==> config.mk <==
export PLATFORM = ihp-sg13g2
export DESIGN_NAME = lpf_window_feeder_flat
export DESIGN_NICKNAME = d
export VERILOG_FILES = /design/src/rtl/lpf_window_feeder_if.sv /design/src/rtl/lpf_window_feeder.sv /design/src/flat_wrapper.sv
export SDC_FILE = /design/constraint.sdc
export NUM_CORES = 1
export LEC_CHECK = 0
export ABC_AREA = 1
export BUFFER_PORTS_ARGS = -buffer_cell sg13g2_buf_2
export CORE_ASPECT_RATIO = 0.75
export CORE_UTILIZATION = 45
export CTS_CLUSTER_SIZE = 5
export DETAILED_ROUTE_END_ITERATION = 6
export HOLD_SLACK_MARGIN = 0.15
export PLACE_DENSITY = 0.68
export SKIP_CTS_REPAIR_TIMING = 1
export SLEW_MARGIN = 20
export SYNTH_ARGS = -nofsm -noshare
export SYNTH_HDL_FRONTEND = slang
export SYNTH_SLANG_ARGS = --single-unit
==> constraint.sdc <==
create_clock -name clk -period 1.25 [get_ports clk]
set_input_delay 0.1875 -clock clk [delete_from_list [all_inputs] [get_ports clk]]
set_output_delay 0.1875 -clock clk [all_outputs]
set_load 0.01 [all_outputs]
==> src/rtl/lpf_window_feeder_if.sv <==
// Sample-in / window-out handshake bundle between the mixer path, the feeder and the integrator.
// master = feeder side, slave = producer/consumer side.
interface lpf_window_feeder_if #(
  parameter int ARRAY_SIZE = 8,
  parameter int DATA_WIDTH = 18
);
  localparam int FW = $clog2(ARRAY_SIZE + 1);

  logic                  in_valid;
  logic                  in_ready;
  logic [DATA_WIDTH-1:0] in_sample;
  logic [DATA_WIDTH-1:0] window_array [0:ARRAY_SIZE-1];
  logic                  window_valid;
  logic                  window_ready;
  logic [FW-1:0]         fill_count;

  modport master (
    input  in_valid, in_sample, window_ready,
    output in_ready, window_array, window_valid, fill_count
  );

  modport slave (
    output in_valid, in_sample, window_ready,
    input  in_ready, window_array, window_valid, fill_count
  );
endinterface

==> src/rtl/lpf_window_feeder.sv <==
// Shifts accepted samples into an ARRAY_SIZE tap line and presents it as a held window
// once full, then every DECIMATION accepts.
module lpf_window_feeder #(
  parameter int ARRAY_SIZE = 8,
  parameter int DATA_WIDTH = 18,
  parameter int DECIMATION = 8
) (
  input  logic                 clk,
  input  logic                 rst,
  input  logic                 flush,
  lpf_window_feeder_if.master  bus
);
  localparam int FW = $clog2(ARRAY_SIZE + 1);

  typedef enum logic [1:0] {FILL, STREAM, HOLD} state_t;

  state_t                state_q;
  logic [DATA_WIDTH-1:0] tap_q [0:ARRAY_SIZE-1];
  logic [DATA_WIDTH-1:0] tap_d [0:ARRAY_SIZE-1];
  logic [FW-1:0]         fill_q;
  logic [7:0]            cnt_q;
  logic                  wv_q;
  logic                  accept;
  logic                  complete;

  assign bus.in_ready     = ~wv_q | bus.window_ready;
  assign accept           = bus.in_valid & bus.in_ready;
  assign complete         = wv_q & bus.window_ready;
  assign bus.window_valid = wv_q;
  assign bus.fill_count   = fill_q;
  assign bus.window_array = tap_q;

  // Shifted line: newest at index 0, oldest falls off the end.
  always_comb begin
    tap_d[0] = bus.in_sample;
    for (int i = 1; i < ARRAY_SIZE; i++) tap_d[i] = tap_q[i-1];
  end

  always_ff @(posedge clk) begin
    if (rst || flush) begin
      for (int i = 0; i < ARRAY_SIZE; i++) tap_q[i] <= '0;
      fill_q  <= '0;
      cnt_q   <= '0;
      wv_q    <= 1'b0;
      state_q <= FILL;
    end else begin
      case (state_q)
        FILL: if (accept) begin
          tap_q  <= tap_d;
          fill_q <= fill_q + FW'(1);
          if (fill_q == FW'(ARRAY_SIZE - 1)) begin
            wv_q    <= 1'b1;
            cnt_q   <= '0;
            state_q <= HOLD;
          end
        end
        STREAM: if (accept) begin
          tap_q <= tap_d;
          if (cnt_q == 8'(DECIMATION - 1)) begin
            wv_q    <= 1'b1;
            cnt_q   <= '0;
            state_q <= HOLD;
          end else begin
            cnt_q <= cnt_q + 8'd1;
          end
        end
        HOLD: if (complete) begin
          // An accept here is the first sample of the next decimation period.
          if (accept) begin
            tap_q <= tap_d;
            if (DECIMATION == 1) begin
              wv_q <= 1'b1;
            end else begin
              wv_q    <= 1'b0;
              cnt_q   <= 8'd1;
              state_q <= STREAM;
            end
          end else begin
            wv_q    <= 1'b0;
            state_q <= STREAM;
          end
        end
        default: state_q <= FILL;
      endcase
    end
  end
endmodule

==> src/flat_wrapper.sv <==
// flat-port wrapper written by rule: the top's interface ports become plain ports
module lpf_window_feeder_flat 
#(
  parameter int ARRAY_SIZE = 8,
  parameter int DATA_WIDTH = 18,
  parameter int DECIMATION = 8
)
  (clk, rst, flush, bus_in_valid, bus_in_sample, bus_window_ready, bus_in_ready, bus_window_array, bus_window_valid, bus_fill_count);
  lpf_window_feeder_if #(.ARRAY_SIZE(ARRAY_SIZE), .DATA_WIDTH(DATA_WIDTH)) bus_i ();
  input  logic clk;
  input  logic rst;
  input  logic flush;
  input wire logic [$bits(bus_i.in_valid)-1:0] bus_in_valid;
  input wire logic [$bits(bus_i.in_sample)-1:0] bus_in_sample;
  input wire logic [$bits(bus_i.window_ready)-1:0] bus_window_ready;
  output wire logic [$bits(bus_i.in_ready)-1:0] bus_in_ready;
  output wire logic [$bits(bus_i.window_array)-1:0] bus_window_array;
  output wire logic [$bits(bus_i.window_valid)-1:0] bus_window_valid;
  output wire logic [$bits(bus_i.fill_count)-1:0] bus_fill_count;
  assign bus_i.in_valid = bus_in_valid;
  assign bus_i.in_sample = bus_in_sample;
  assign bus_i.window_ready = bus_window_ready;
  assign bus_in_ready = bus_i.in_ready;
  assign bus_window_array = {>>{bus_i.window_array}};
  assign bus_window_valid = bus_i.window_valid;
  assign bus_fill_count = bus_i.fill_count;
  lpf_window_feeder #(.ARRAY_SIZE(ARRAY_SIZE), .DATA_WIDTH(DATA_WIDTH), .DECIMATION(DECIMATION)) u_core (.clk(clk), .rst(rst), .flush(flush), .bus(bus_i));
endmodule
[Yosys cells after proc, flatten, opt, wreduce, memory -nomap -nowiden]
Cells that the tools add are included.
Storage, ports and cells
  bits in registers: 159
  output and inout bits: 150
  logic and storage cells: 60
Operators by class
  $add $sub $neg: 2
  eq/ne operators: 10
  mux-type cells: 22
  bitwise gates (word level): 4
  reduce and logical (&&, ||, !) cells: 10
Operator list (number)
  144-bit two-way mux: 2
  144-bit one-hot mux with 2 select lines: 1
  8-bit two-way mux: 6
  8-bit one-hot mux with 3 select lines: 1
  2-bit by 1-bit inequality test with 1-bit output (second input constant): 6
  6-bit AND reduction: 2
  2-bit two-way mux: 5
  8-bit by 1-bit adder with 8-bit output (second input constant): 1
  8-bit by 3-bit equality test with 1-bit output (second input constant): 1
  2-bit one-hot mux with 3 select lines: 1
  1-bit two-way mux: 5
  5-bit AND reduction: 1
  4-bit by 1-bit adder with 4-bit output (second input constant): 1
  4-bit by 3-bit equality test with 1-bit output (second input constant): 1
  2-bit AND reduction: 2
  1-bit one-hot mux with 3 select lines: 1
  3-bit nonzero test: 1
  1-bit AND: 2
  2-bit by 1-bit equality test with 1-bit output (second input constant): 1
  2-bit equality test (second input constant): 1
  2-bit zero test: 1
  2-bit nonzero test: 1
  2-bit OR reduction: 1
  1-bit logical OR: 1
  other kinds (2): 2

[Logic depth before layout (Yosys ltp)]
Gate-level depths: netlist (run 1).
  depth in word-level cells: 6
  gate-level depth with buffers: 10
  depth with buffers taken out: 9

[Worst setup path after synthesis (run 1)]
Ideal clock, no wire load.
  kind: register to register
  from: register u_core.wv_q (netlist: u_core.bus.window_valid)
  to: register u_core.tap_q, in the netlist u_core.bus.window_array[100]
  setup time: 0.123 ns
  data arrival time: 0.868 ns
  required time: 1.127 ns
  slack: 0.259 ns
  stages on the path, launching flop included: 8
  buffers on the path: 3
  path through: dfrbpq_1 -> nand2_2 -> nand2_2 -> a21oi_2 -> buf_8 -> buf_8 -> buf_8 -> a21oi_1
On the way
  word-level cells in the longest chain between the ends: 6
RTL lines
  start, declared: line lpf_window_feeder.sv:22  | logic wv_q;
  start signal, assigned: line lpf_window_feeder.sv:44  | wv_q <= 1'b0;
  start signal, assigned: line lpf_window_feeder.sv:52  | wv_q <= 1'b1;
  start signal, assigned: line lpf_window_feeder.sv:60  | wv_q <= 1'b1;
  1-bit NOT (*): line lpf_window_feeder.sv:26  | assign bus.in_ready = ~wv_q | bus.window_ready;
  1-bit OR (*): line lpf_window_feeder.sv:26
  named net bus_in_ready: line flat_wrapper.sv:16  | output wire logic [$bits(bus_i.in_ready)-1:0] bus_in_ready;
  1-bit AND (*): line lpf_window_feeder.sv:27  | assign accept = bus.in_valid & bus.in_ready;
  144-bit two-way mux (*)
  144-bit two-way mux
  144-bit one-hot mux with 2 select lines (*)
  end signal, assigned: line lpf_window_feeder.sv:49  | tap_q <= tap_d;
  end signal, assigned: line lpf_window_feeder.sv:58  | tap_q <= tap_d;
  end signal, assigned: line lpf_window_feeder.sv:70  | tap_q <= tap_d;
  end, declared: line lpf_window_feeder.sv:18  | logic [DATA_WIDTH-1:0] tap_q [0:ARRAY_SIZE-1];
Mark *: on every way through the listed nets, which the timed path passes. The rest lies on a longest branch. The select of a mux whose other input is x is not followed.
A chain may end at the register's enable or synchronous reset.

[Final worst setup path (run 1)]
  from: register u_core.state_q[0]
  to: register u_core.tap_q, in the netlist u_core.bus.window_array[128]
On the way
  word-level cells in the longest chain between the ends: 4
RTL lines
  start, declared: line lpf_window_feeder.sv:17  | state_t state_q;
  start signal, assigned: line lpf_window_feeder.sv:45  | state_q <= FILL;
  start signal, assigned: line lpf_window_feeder.sv:54  | state_q <= HOLD;
  start signal, assigned: line lpf_window_feeder.sv:62  | state_q <= HOLD;
  2-bit by 1-bit equality test with 1-bit output or 2-bit zero test (tied branches): line lpf_window_feeder.sv:47  | case (state_q)
  2-bit OR reduction (no line)
  2-bit nonzero test (no line)
  2-bit AND reduction (no line)
Several ways; a longest one is shown, not always the timed one.

==> impl_metrics.json, run 1 <==
{
  "ctsLongestPathBuffers": 3,
  "yosysMostFrequentCell": "dfrbpq_1",
  "die_area_mm2": 0.0408,
  "crit_start": "u_core.state_q[0]$_SDFFE_PP0P_",
  "rows": 37,
  "finalCritPeriodShare_pct": 92.6,
  "yosys.area.top_type": "dfrbpq_1",
  "cap_violations": 0,
  "crit_type": "reg2reg",
  "synth_common_cells": "dfrbpq_1 (159), a21oi_1 (156), o21ai_1 (151)",
  "antenna_cells": 0,
  "ff2ff_setup_slack_ns": 0.09,
  "n_fill_cell": 1364,
  "setup_ws_ns": 0.0931,
  "synth_area_leaders": "dfrbpq_1 (62%), a21oi_1 (11%), o21ai_1 (11%)",
  "worstSetupStartpointType": "flop",
  "netlist.area_leader.share_pct": 62.3,
  "ys_warn_count": 1,
  "grt_pass1_wl_um": 40000,
  "gp_congestion": 0.519,
  "cp.arrival_ns": 1.39,
  "dp_hpwl_um": 20700,
  "dp_slack_ns": -0.0748,
  "whs_ns": 0.168,
  "antenna_found_initial": 0,
  "fp.dieW_um": 227,
  "syn_inst": 691,
  "slew_violations": 0,
  "drive_gt1_share_pct": 24.0,
  "post-route-util_pct": 64.3,
  "num_vias": 5755,
  "wl_metal4_um": 258,
  "synth_seq_area_share_pct": 62.3,
  "irDropWorstVdd_uv": 11000,
  "violations": "max-fanout violations",
  "track_usage_pct": 8.57,
  "grt_pass1_vias": 6009,
  "powerDensity_mw_per_mm2": 768,
  "cts_sinks": 159,
  "first_pass_iters": 4,
  "port_buffers": 172,
  "cts-buffers-inserted": 49,
  "syn-mean-instance-area_um2": 18.1,
  "cts_tree": "done",
  "detail_route.wl_per_cell_um": 23.1,
  "syn_area_mm2": 0.0125,
  "min_path_cells": 5,
  "reg2reg_depth": 8,
  "wl_metal3_um": 12700,
  "core_mm2": 0.0269,
  "synth_ff_type": "dfrbpq_1",
  "clk_pin_slew_worst_paths_ns": 0.03,
  "endpoint": "u_core.bus.window_array[128]$_SDFFE_PP0P_",
  "tightest_slew_ns": 0.270,
  "status": "finished with violations",
  "drtAntennaViolNets": 0,
  "start_util_pct": 46.6,
  "cp-end-kind": "flop",
  "final-hold-violation-count": 0,
  "synth_cell_types": 24,
  "gr-total-overflow": 0,
  "wirelength_um": 26400,
  "h-tree-depth": 5,
  "tap_cells": 0,
  "viasPerCell": 5.03,
  "ctsRootBufferMaster": "buf_8",
  "insertion_delay_ns": 0.36,
  "relSlewSlack_pct": 89.2,
  "drv_fanout": 1,
  "clock.fmax_mhz": 864,
  "grt_max_degree": 17,
  "setup_viol_count_final": 0,
  "die_h_um": 179,
  "reg2reg_to": "u_core.bus.window_array[128]$_SDFFE_PP0P_",
  "area_growth_pct": 38.1,
  "nets": 1167,
  "r2r-start": "u_core.state_q[0]$_SDFFE_PP0P_",
  "synth_seq_cells": 159,
  "worst_ep_required_time_ns": 1.48,
  "drcViolationCount": 0,
  "wl_metal2_um": 13400,
  "p_leak_uw": 0.714,
  "worstPathMaxFanout": 8,
  "io_pins": 173,
  "rsz0062_at_grt": "no",
  "skew_ns": 0.00604,
  "worstHoldPathType": "in2reg",
  "fin_crit_ns": 1.16,
  "first_iter_violations": 220
}
## worst min-delay path by stage
stage | start | end | slack [ns]
after global placement | u_core.bus.window_array[68]$_SDFFE_PP0P_ | u_core.bus.window_array[50]$_SDFFE_PP0P_ | 0.29
after CTS | bus_in_sample[1] | u_core.bus.window_array[127]$_SDFFE_PP0P_ | -0.03
final | flush | u_core.bus.window_array[120]$_SDFFE_PP0P_ | 0.17
after detailed placement | u_core.bus.window_array[68]$_SDFFE_PP0P_ | u_core.bus.window_array[50]$_SDFFE_PP0P_ | 0.29
after global routing | flush | u_core.bus.window_array[120]$_SDFFE_PP0P_ | 0.18
after floorplan | u_core.cnt_q[2]$_SDFFE_PP0P_ | u_core.cnt_q[2]$_SDFFE_PP0P_ | 0.27
## cell families (layout without fill, tap and decap cells)
group,after synthesis,in the layout,synth area share [%]
and+or+nand+nor,67,67,4.48
DFF,159,159,62.3
buffers and inverters,155,449,10.7
AOI/OAI and AO/OA,308,308,22.4
other,1,159,0.0580
xor gates and xnor gates,1,1,0.116
## state kept, by name (all words and copies together) (netlist names)
name / flops
u_core.state_q: 2
u_core.bus.window_valid: 1
u_core.bus.window_array: 144
u_core.cnt_q: 8
u_core.bus.fill_count: 4
## critical path, cell delays in order (launching register included)
cell	delay [ns]
dfrbpq_1	0.17
inv_2	0.06
nand3_1	0.12
a21oi_2	0.10
buf_8	0.10
buf_2	0.12
buf_1	0.17
o21ai_1	0.09
a21oi_1	0.09
## metrics by stage
| stage | power, uW | instance area, um2 | cells | TNS (ns) |
|---|---|---|---|---|
| finish | 13300 | 17300 | 1143 | 0 |
| detailed placement | 7820 | 15400 | 1074 | -0.466 |
| global placement | 7810 | 15400 | 1072 | 0 |
| floorplan | 7560 | 13600 | 849 | 0 |
| global route | 13700 | 17300 | 1143 | 0 |
| CTS | 13300 | 16900 | 1124 | -0.391 |
## placed cells by master (no fill, tap or decap), types with 3 or more instances in the layout
cell             n
nand2_1         23
nand4_1          3
nand3_1          6
dlygate4sd3_1   19
inv_1          102
nor2_1          18
nor3_1           5
a21oi_1        156
dfrbpq_1       158
buf_1           64
buf_2          193
nand2_2          5
inv_2            3
buf_4           10
buf_8           41
tiehi          159
buf_16          16
o21ai_1        151
## report_power, final
part	internal, uW	total (uW)	switching, uW
clock	3790	5450	1660
sequential	7090	7160	72.6
combinational	265	649	384
total	11100	13300	2110
## final cells by class
class / count / area, um2 / share of cell area [%]
Clock inverter: 1 / 5.44 / 0.0315
Multi-Input combinational cell: 376 / 3370 / 19.5
Sequential cell: 159 / 7790 / 45.1
Tie cell: 159 / 1150 / 6.68
Inverter: 105 / 582 / 3.37
Clock buffer: 49 / 1500 / 8.71
Timing Repair Buffer: 294 / 2860 / 16.6
## routing by layer
layer	global-route usage [%]	vias to the layer above	part of all wire [%]
Metal2	19.5	2515	51
Metal5	0	-	0
Metal4	0	0	0.98
Metal3	15.1	51	48
Metal1	-	3189	-
(Power assumes the default switching activity.)
==> inputs of run 2 (changes only) <==
--- a/config.mk
+++ b/config.mk
@@ -5,14 +5,14 @@
 export SDC_FILE = /design/constraint.sdc
 export NUM_CORES = 1
 export LEC_CHECK = 0
-export ABC_AREA = 1
+export ABC_AREA = 0
 export BUFFER_PORTS_ARGS = -buffer_cell sg13g2_buf_2
 export CORE_ASPECT_RATIO = 0.75
 export CORE_UTILIZATION = 45
 export CTS_CLUSTER_SIZE = 5
 export DETAILED_ROUTE_END_ITERATION = 6
 export HOLD_SLACK_MARGIN = 0.15
-export PLACE_DENSITY = 0.68
+export PLACE_DENSITY = 0.67
 export SKIP_CTS_REPAIR_TIMING = 1
 export SLEW_MARGIN = 20
 export SYNTH_ARGS = -nofsm -noshare
==> impl_metrics.json, run 2 <==
{
  "dp_hpwl_um": 20300,
  "syn_inst": 740,
  "cp.arrival_ns": 1.46,
  "track_usage_pct": 8.16,
  "tightest_slew_ns": 0.354,
  "num_vias": 5933,
  "largest_reg_flops": 144,
  "drtAntennaViolNets": 0,
  "synth_seq_area_share_pct": 59.1,
  "slowest_stage": "dfrbpq_1",
  "area_growth_pct": 37.1,
  "wl_metal2_um": 14000,
  "synth_common_cells": "dfrbpq_1 (159), nand2_1 (152), a21oi_1 (150)",
  "relSlewSlack_pct": 85.9,
  "powerDensity_mw_per_mm2": 712,
  "io_pins": 173,
  "synth_cell_types": 29,
  "die_area_mm2": 0.0426,
  "drcViolationCount": 0,
  "reg2reg_depth": 10,
  "first_pass_iters": 4,
  "antenna_cells": 0,
  "grt_pass1_wl_um": 40600,
  "wl_metal4_um": 247,
  "viasPerCell": 5.00,
  "cp_cell_sequence": "nand2b_1 > a221oi_1 > buf_2 > buf_8 > buf_2 > buf_8 > buf_8 > buf_4 > nand2_1 > a21oi_1",
  "insertion_delay_ns": 0.37,
  "reg2reg_to": "u_core.bus.window_array[82]$_SDFFE_PP0P_",
  "critical_path.top_delay_family": "buffers and inverters",
  "grt_pass1_vias": 6286,
  "total_power_uw": 12900,
  "n_fill_cell": 1455,
  "synth_area_leaders": "dfrbpq_1 (59%), a21oi_1 (10%), nand2b_1 (10%)",
  "final_common_cell": "buf_2",
  "slew_violations": 0,
  "ctsRootBufferMaster": "buf_8",
  "cp-end-kind": "flop",
  "worstPathMaxFanout": 8,
  "min_to": "u_core.bus.window_valid$_SDFFE_PP0P_",
  "cts_sinks": 159,
  "violations": "max-fanout violations",
  "p_leak_uw": 0.754,
  "gr-total-overflow": 0,
  "fp.dieW_um": 233,
  "die_h_um": 183,
  "detail_route.wl_per_cell_um": 22.2,
  "clk_pin_slew_worst_paths_ns": 0.03,
  "irDropWorstVdd_uv": 27700,
  "crit_type": "reg2reg",
  "cts_tree": "done",
  "h-tree-depth": 5,
  "crit_path_frequent_cell": "buf_8",
  "antenna_found_initial": 0,
  "min_path_cells": 5,
  "yosys.area.top_type": "dfrbpq_1",
  "syn-mean-instance-area_um2": 17.8,
  "gp_congestion": 0.530,
  "hp-start": "bus_in_valid",
  "drv_fanout": 1,
  "clock.fmax_mhz": 820,
  "worstHoldPathType": "in2reg",
  "port_buffers": 172,
  "yosysMostFrequentCell": "dfrbpq_1",
  "fin_crit_ns": 1.22,
  "start_util_pct": 46.5,
  "syn_area_mm2": 0.0132,
  "tap_cells": 0,
  "cap_violations": 0,
  "finalCritPeriodShare_pct": 97.6,
  "whs_ns": 0.191,
  "dp.cells": 1111,
  "rows": 38,
  "core_mm2": 0.0283,
  "worst_ep_required_time_ns": 1.49,
  "grt_max_degree": 17,
  "skew_ns": 0.00381,
  "nets": 1210,
  "first_iter_violations": 206,
  "synth_ff_type": "dfrbpq_1",
  "wl_metal3_um": 12100,
  "layout_common_cells": "buf_2 (190), dfrbpq_1 (159), tiehi (159)",
  "ff2ff_setup_slack_ns": 0.03,
  "slowest_delay_ns": 0.19,
  "status": "finished with violations",
  "worstSetupStartpointType": "flop",
  "wirelength_um": 26400,
  "synth_seq_cells": 159,
  "ctsLongestPathBuffers": 3,
  "netlist.area_leader.share_pct": 59.1,
  "cts-buffers-inserted": 49,
  "crit_buf_inv": 6,
  "final-hold-violation-count": 0,
  "drive_gt1_share_pct": 23.2,
  "setup_viol_count_final": 0,
  "r2r-start": "u_core.bus.window_valid$_SDFFE_PP0P_",
  "fin_cells": 1186,
  "ys_warn_count": 1
}
==> run 2: cell count changes after synthesis, sizes merged, moves of 7 or more <==
cell    delta
nand2    +124
o21ai    -144
a21oi      -7
nor2      -13
nand2b   +148
inv       -96
==> run 2: per-layer routing <==
| layer | track usage, % | part of all wire, % |
|---|---|---|
| Metal5 | 0 | 0 |
| Metal4 | 0 | 0.94 |
| Metal3 | 14.0 | 46 |
| Metal2 | 19.1 | 53 |
==> run 2: kinds of logic (layout without fill, tap and decap cells) <==
group,count (synthesis),count (layout),synth area share (%)
AND/OR/NAND/NOR,348,348,22.1
AO/OA/AOI/OAI,164,164,11.5
flip-flops,159,159,59.1
buffers and inverters,64,352,6.80
XOR/XNOR,3,3,0.330
other,1,159,0.0550
multiplexers,1,1,0.138
==> run 2: area by class of cell <==
type / count / area, um2 / share of cell area [%]
Clock buffer: 49 / 1500 / 8.32
Clock inverter: 1 / 5.44 / 0.0301
Inverter: 9 / 52.6 / 0.291
Multi-Input combinational cell: 516 / 4510 / 25.0
Sequential cell: 159 / 7790 / 43.1
Tie cell: 159 / 1150 / 6.38
Timing Repair Buffer: 293 / 3060 / 16.9
==> run 2: where the power goes <==
part           switching, uW  internal (uW)  total, uW
Combinational            238            259        497
Sequential              13.5           6920       6940
Clock                   1650           3790       5450
Total                   1910          11000      12900
==> run 2: worst register-to-register path, stage delays in order (launching register included) <==
cell and delay, ns:
dfrbpq_1 0.19, nand2b_1 0.06, a221oi_1 0.15, buf_2 0.14, buf_8 0.08, buf_2 0.07
buf_8 0.08, buf_8 0.08, buf_4 0.10, nand2_1 0.06, a21oi_1 0.07
==> run 2: worst max path at each step <==
stage                                          from                                   endpoint  slack (ns)  cells after the start
4_1_cts        u_core.bus.window_valid$_SDFFE_PP0P_    u_core.bus.window_array[6]$_SDFFE_PP0P_       -0.15                      9
2_1_floorplan  u_core.bus.window_valid$_SDFFE_PP0P_               u_core.cnt_q[5]$_SDFFE_PP0P_        0.23                      6
6_report       u_core.bus.window_valid$_SDFFE_PP0P_   u_core.bus.window_array[82]$_SDFFE_PP0P_        0.03                     10
5_1_grt              u_core.state_q[0]$_SDFFE_PP0P_   u_core.bus.window_array[82]$_SDFFE_PP0P_       -0.04                     10
3_5_place_dp                       bus_window_ready    u_core.bus.window_array[6]$_SDFFE_PP0P_       -0.21                     10
3_3_place_gp                       bus_window_ready  u_core.bus.window_array[142]$_SDFFE_PP0P_      -0.008                      8
==> run 2: per-stage QoR <==
step,setup WS (ns),utilization (%),TNS (ns),cell area [um2]
after floorplan,0.233,-,0,14300
after global placement,-0.00781,56.5,-0.0284,16000
after detailed placement,-0.208,56.5,-3.78,16000
after CTS,-0.153,61.9,-1.78,17500
after global routing,-0.0436,63.8,-1.28,18100
final,0.0300,63.8,0,18100
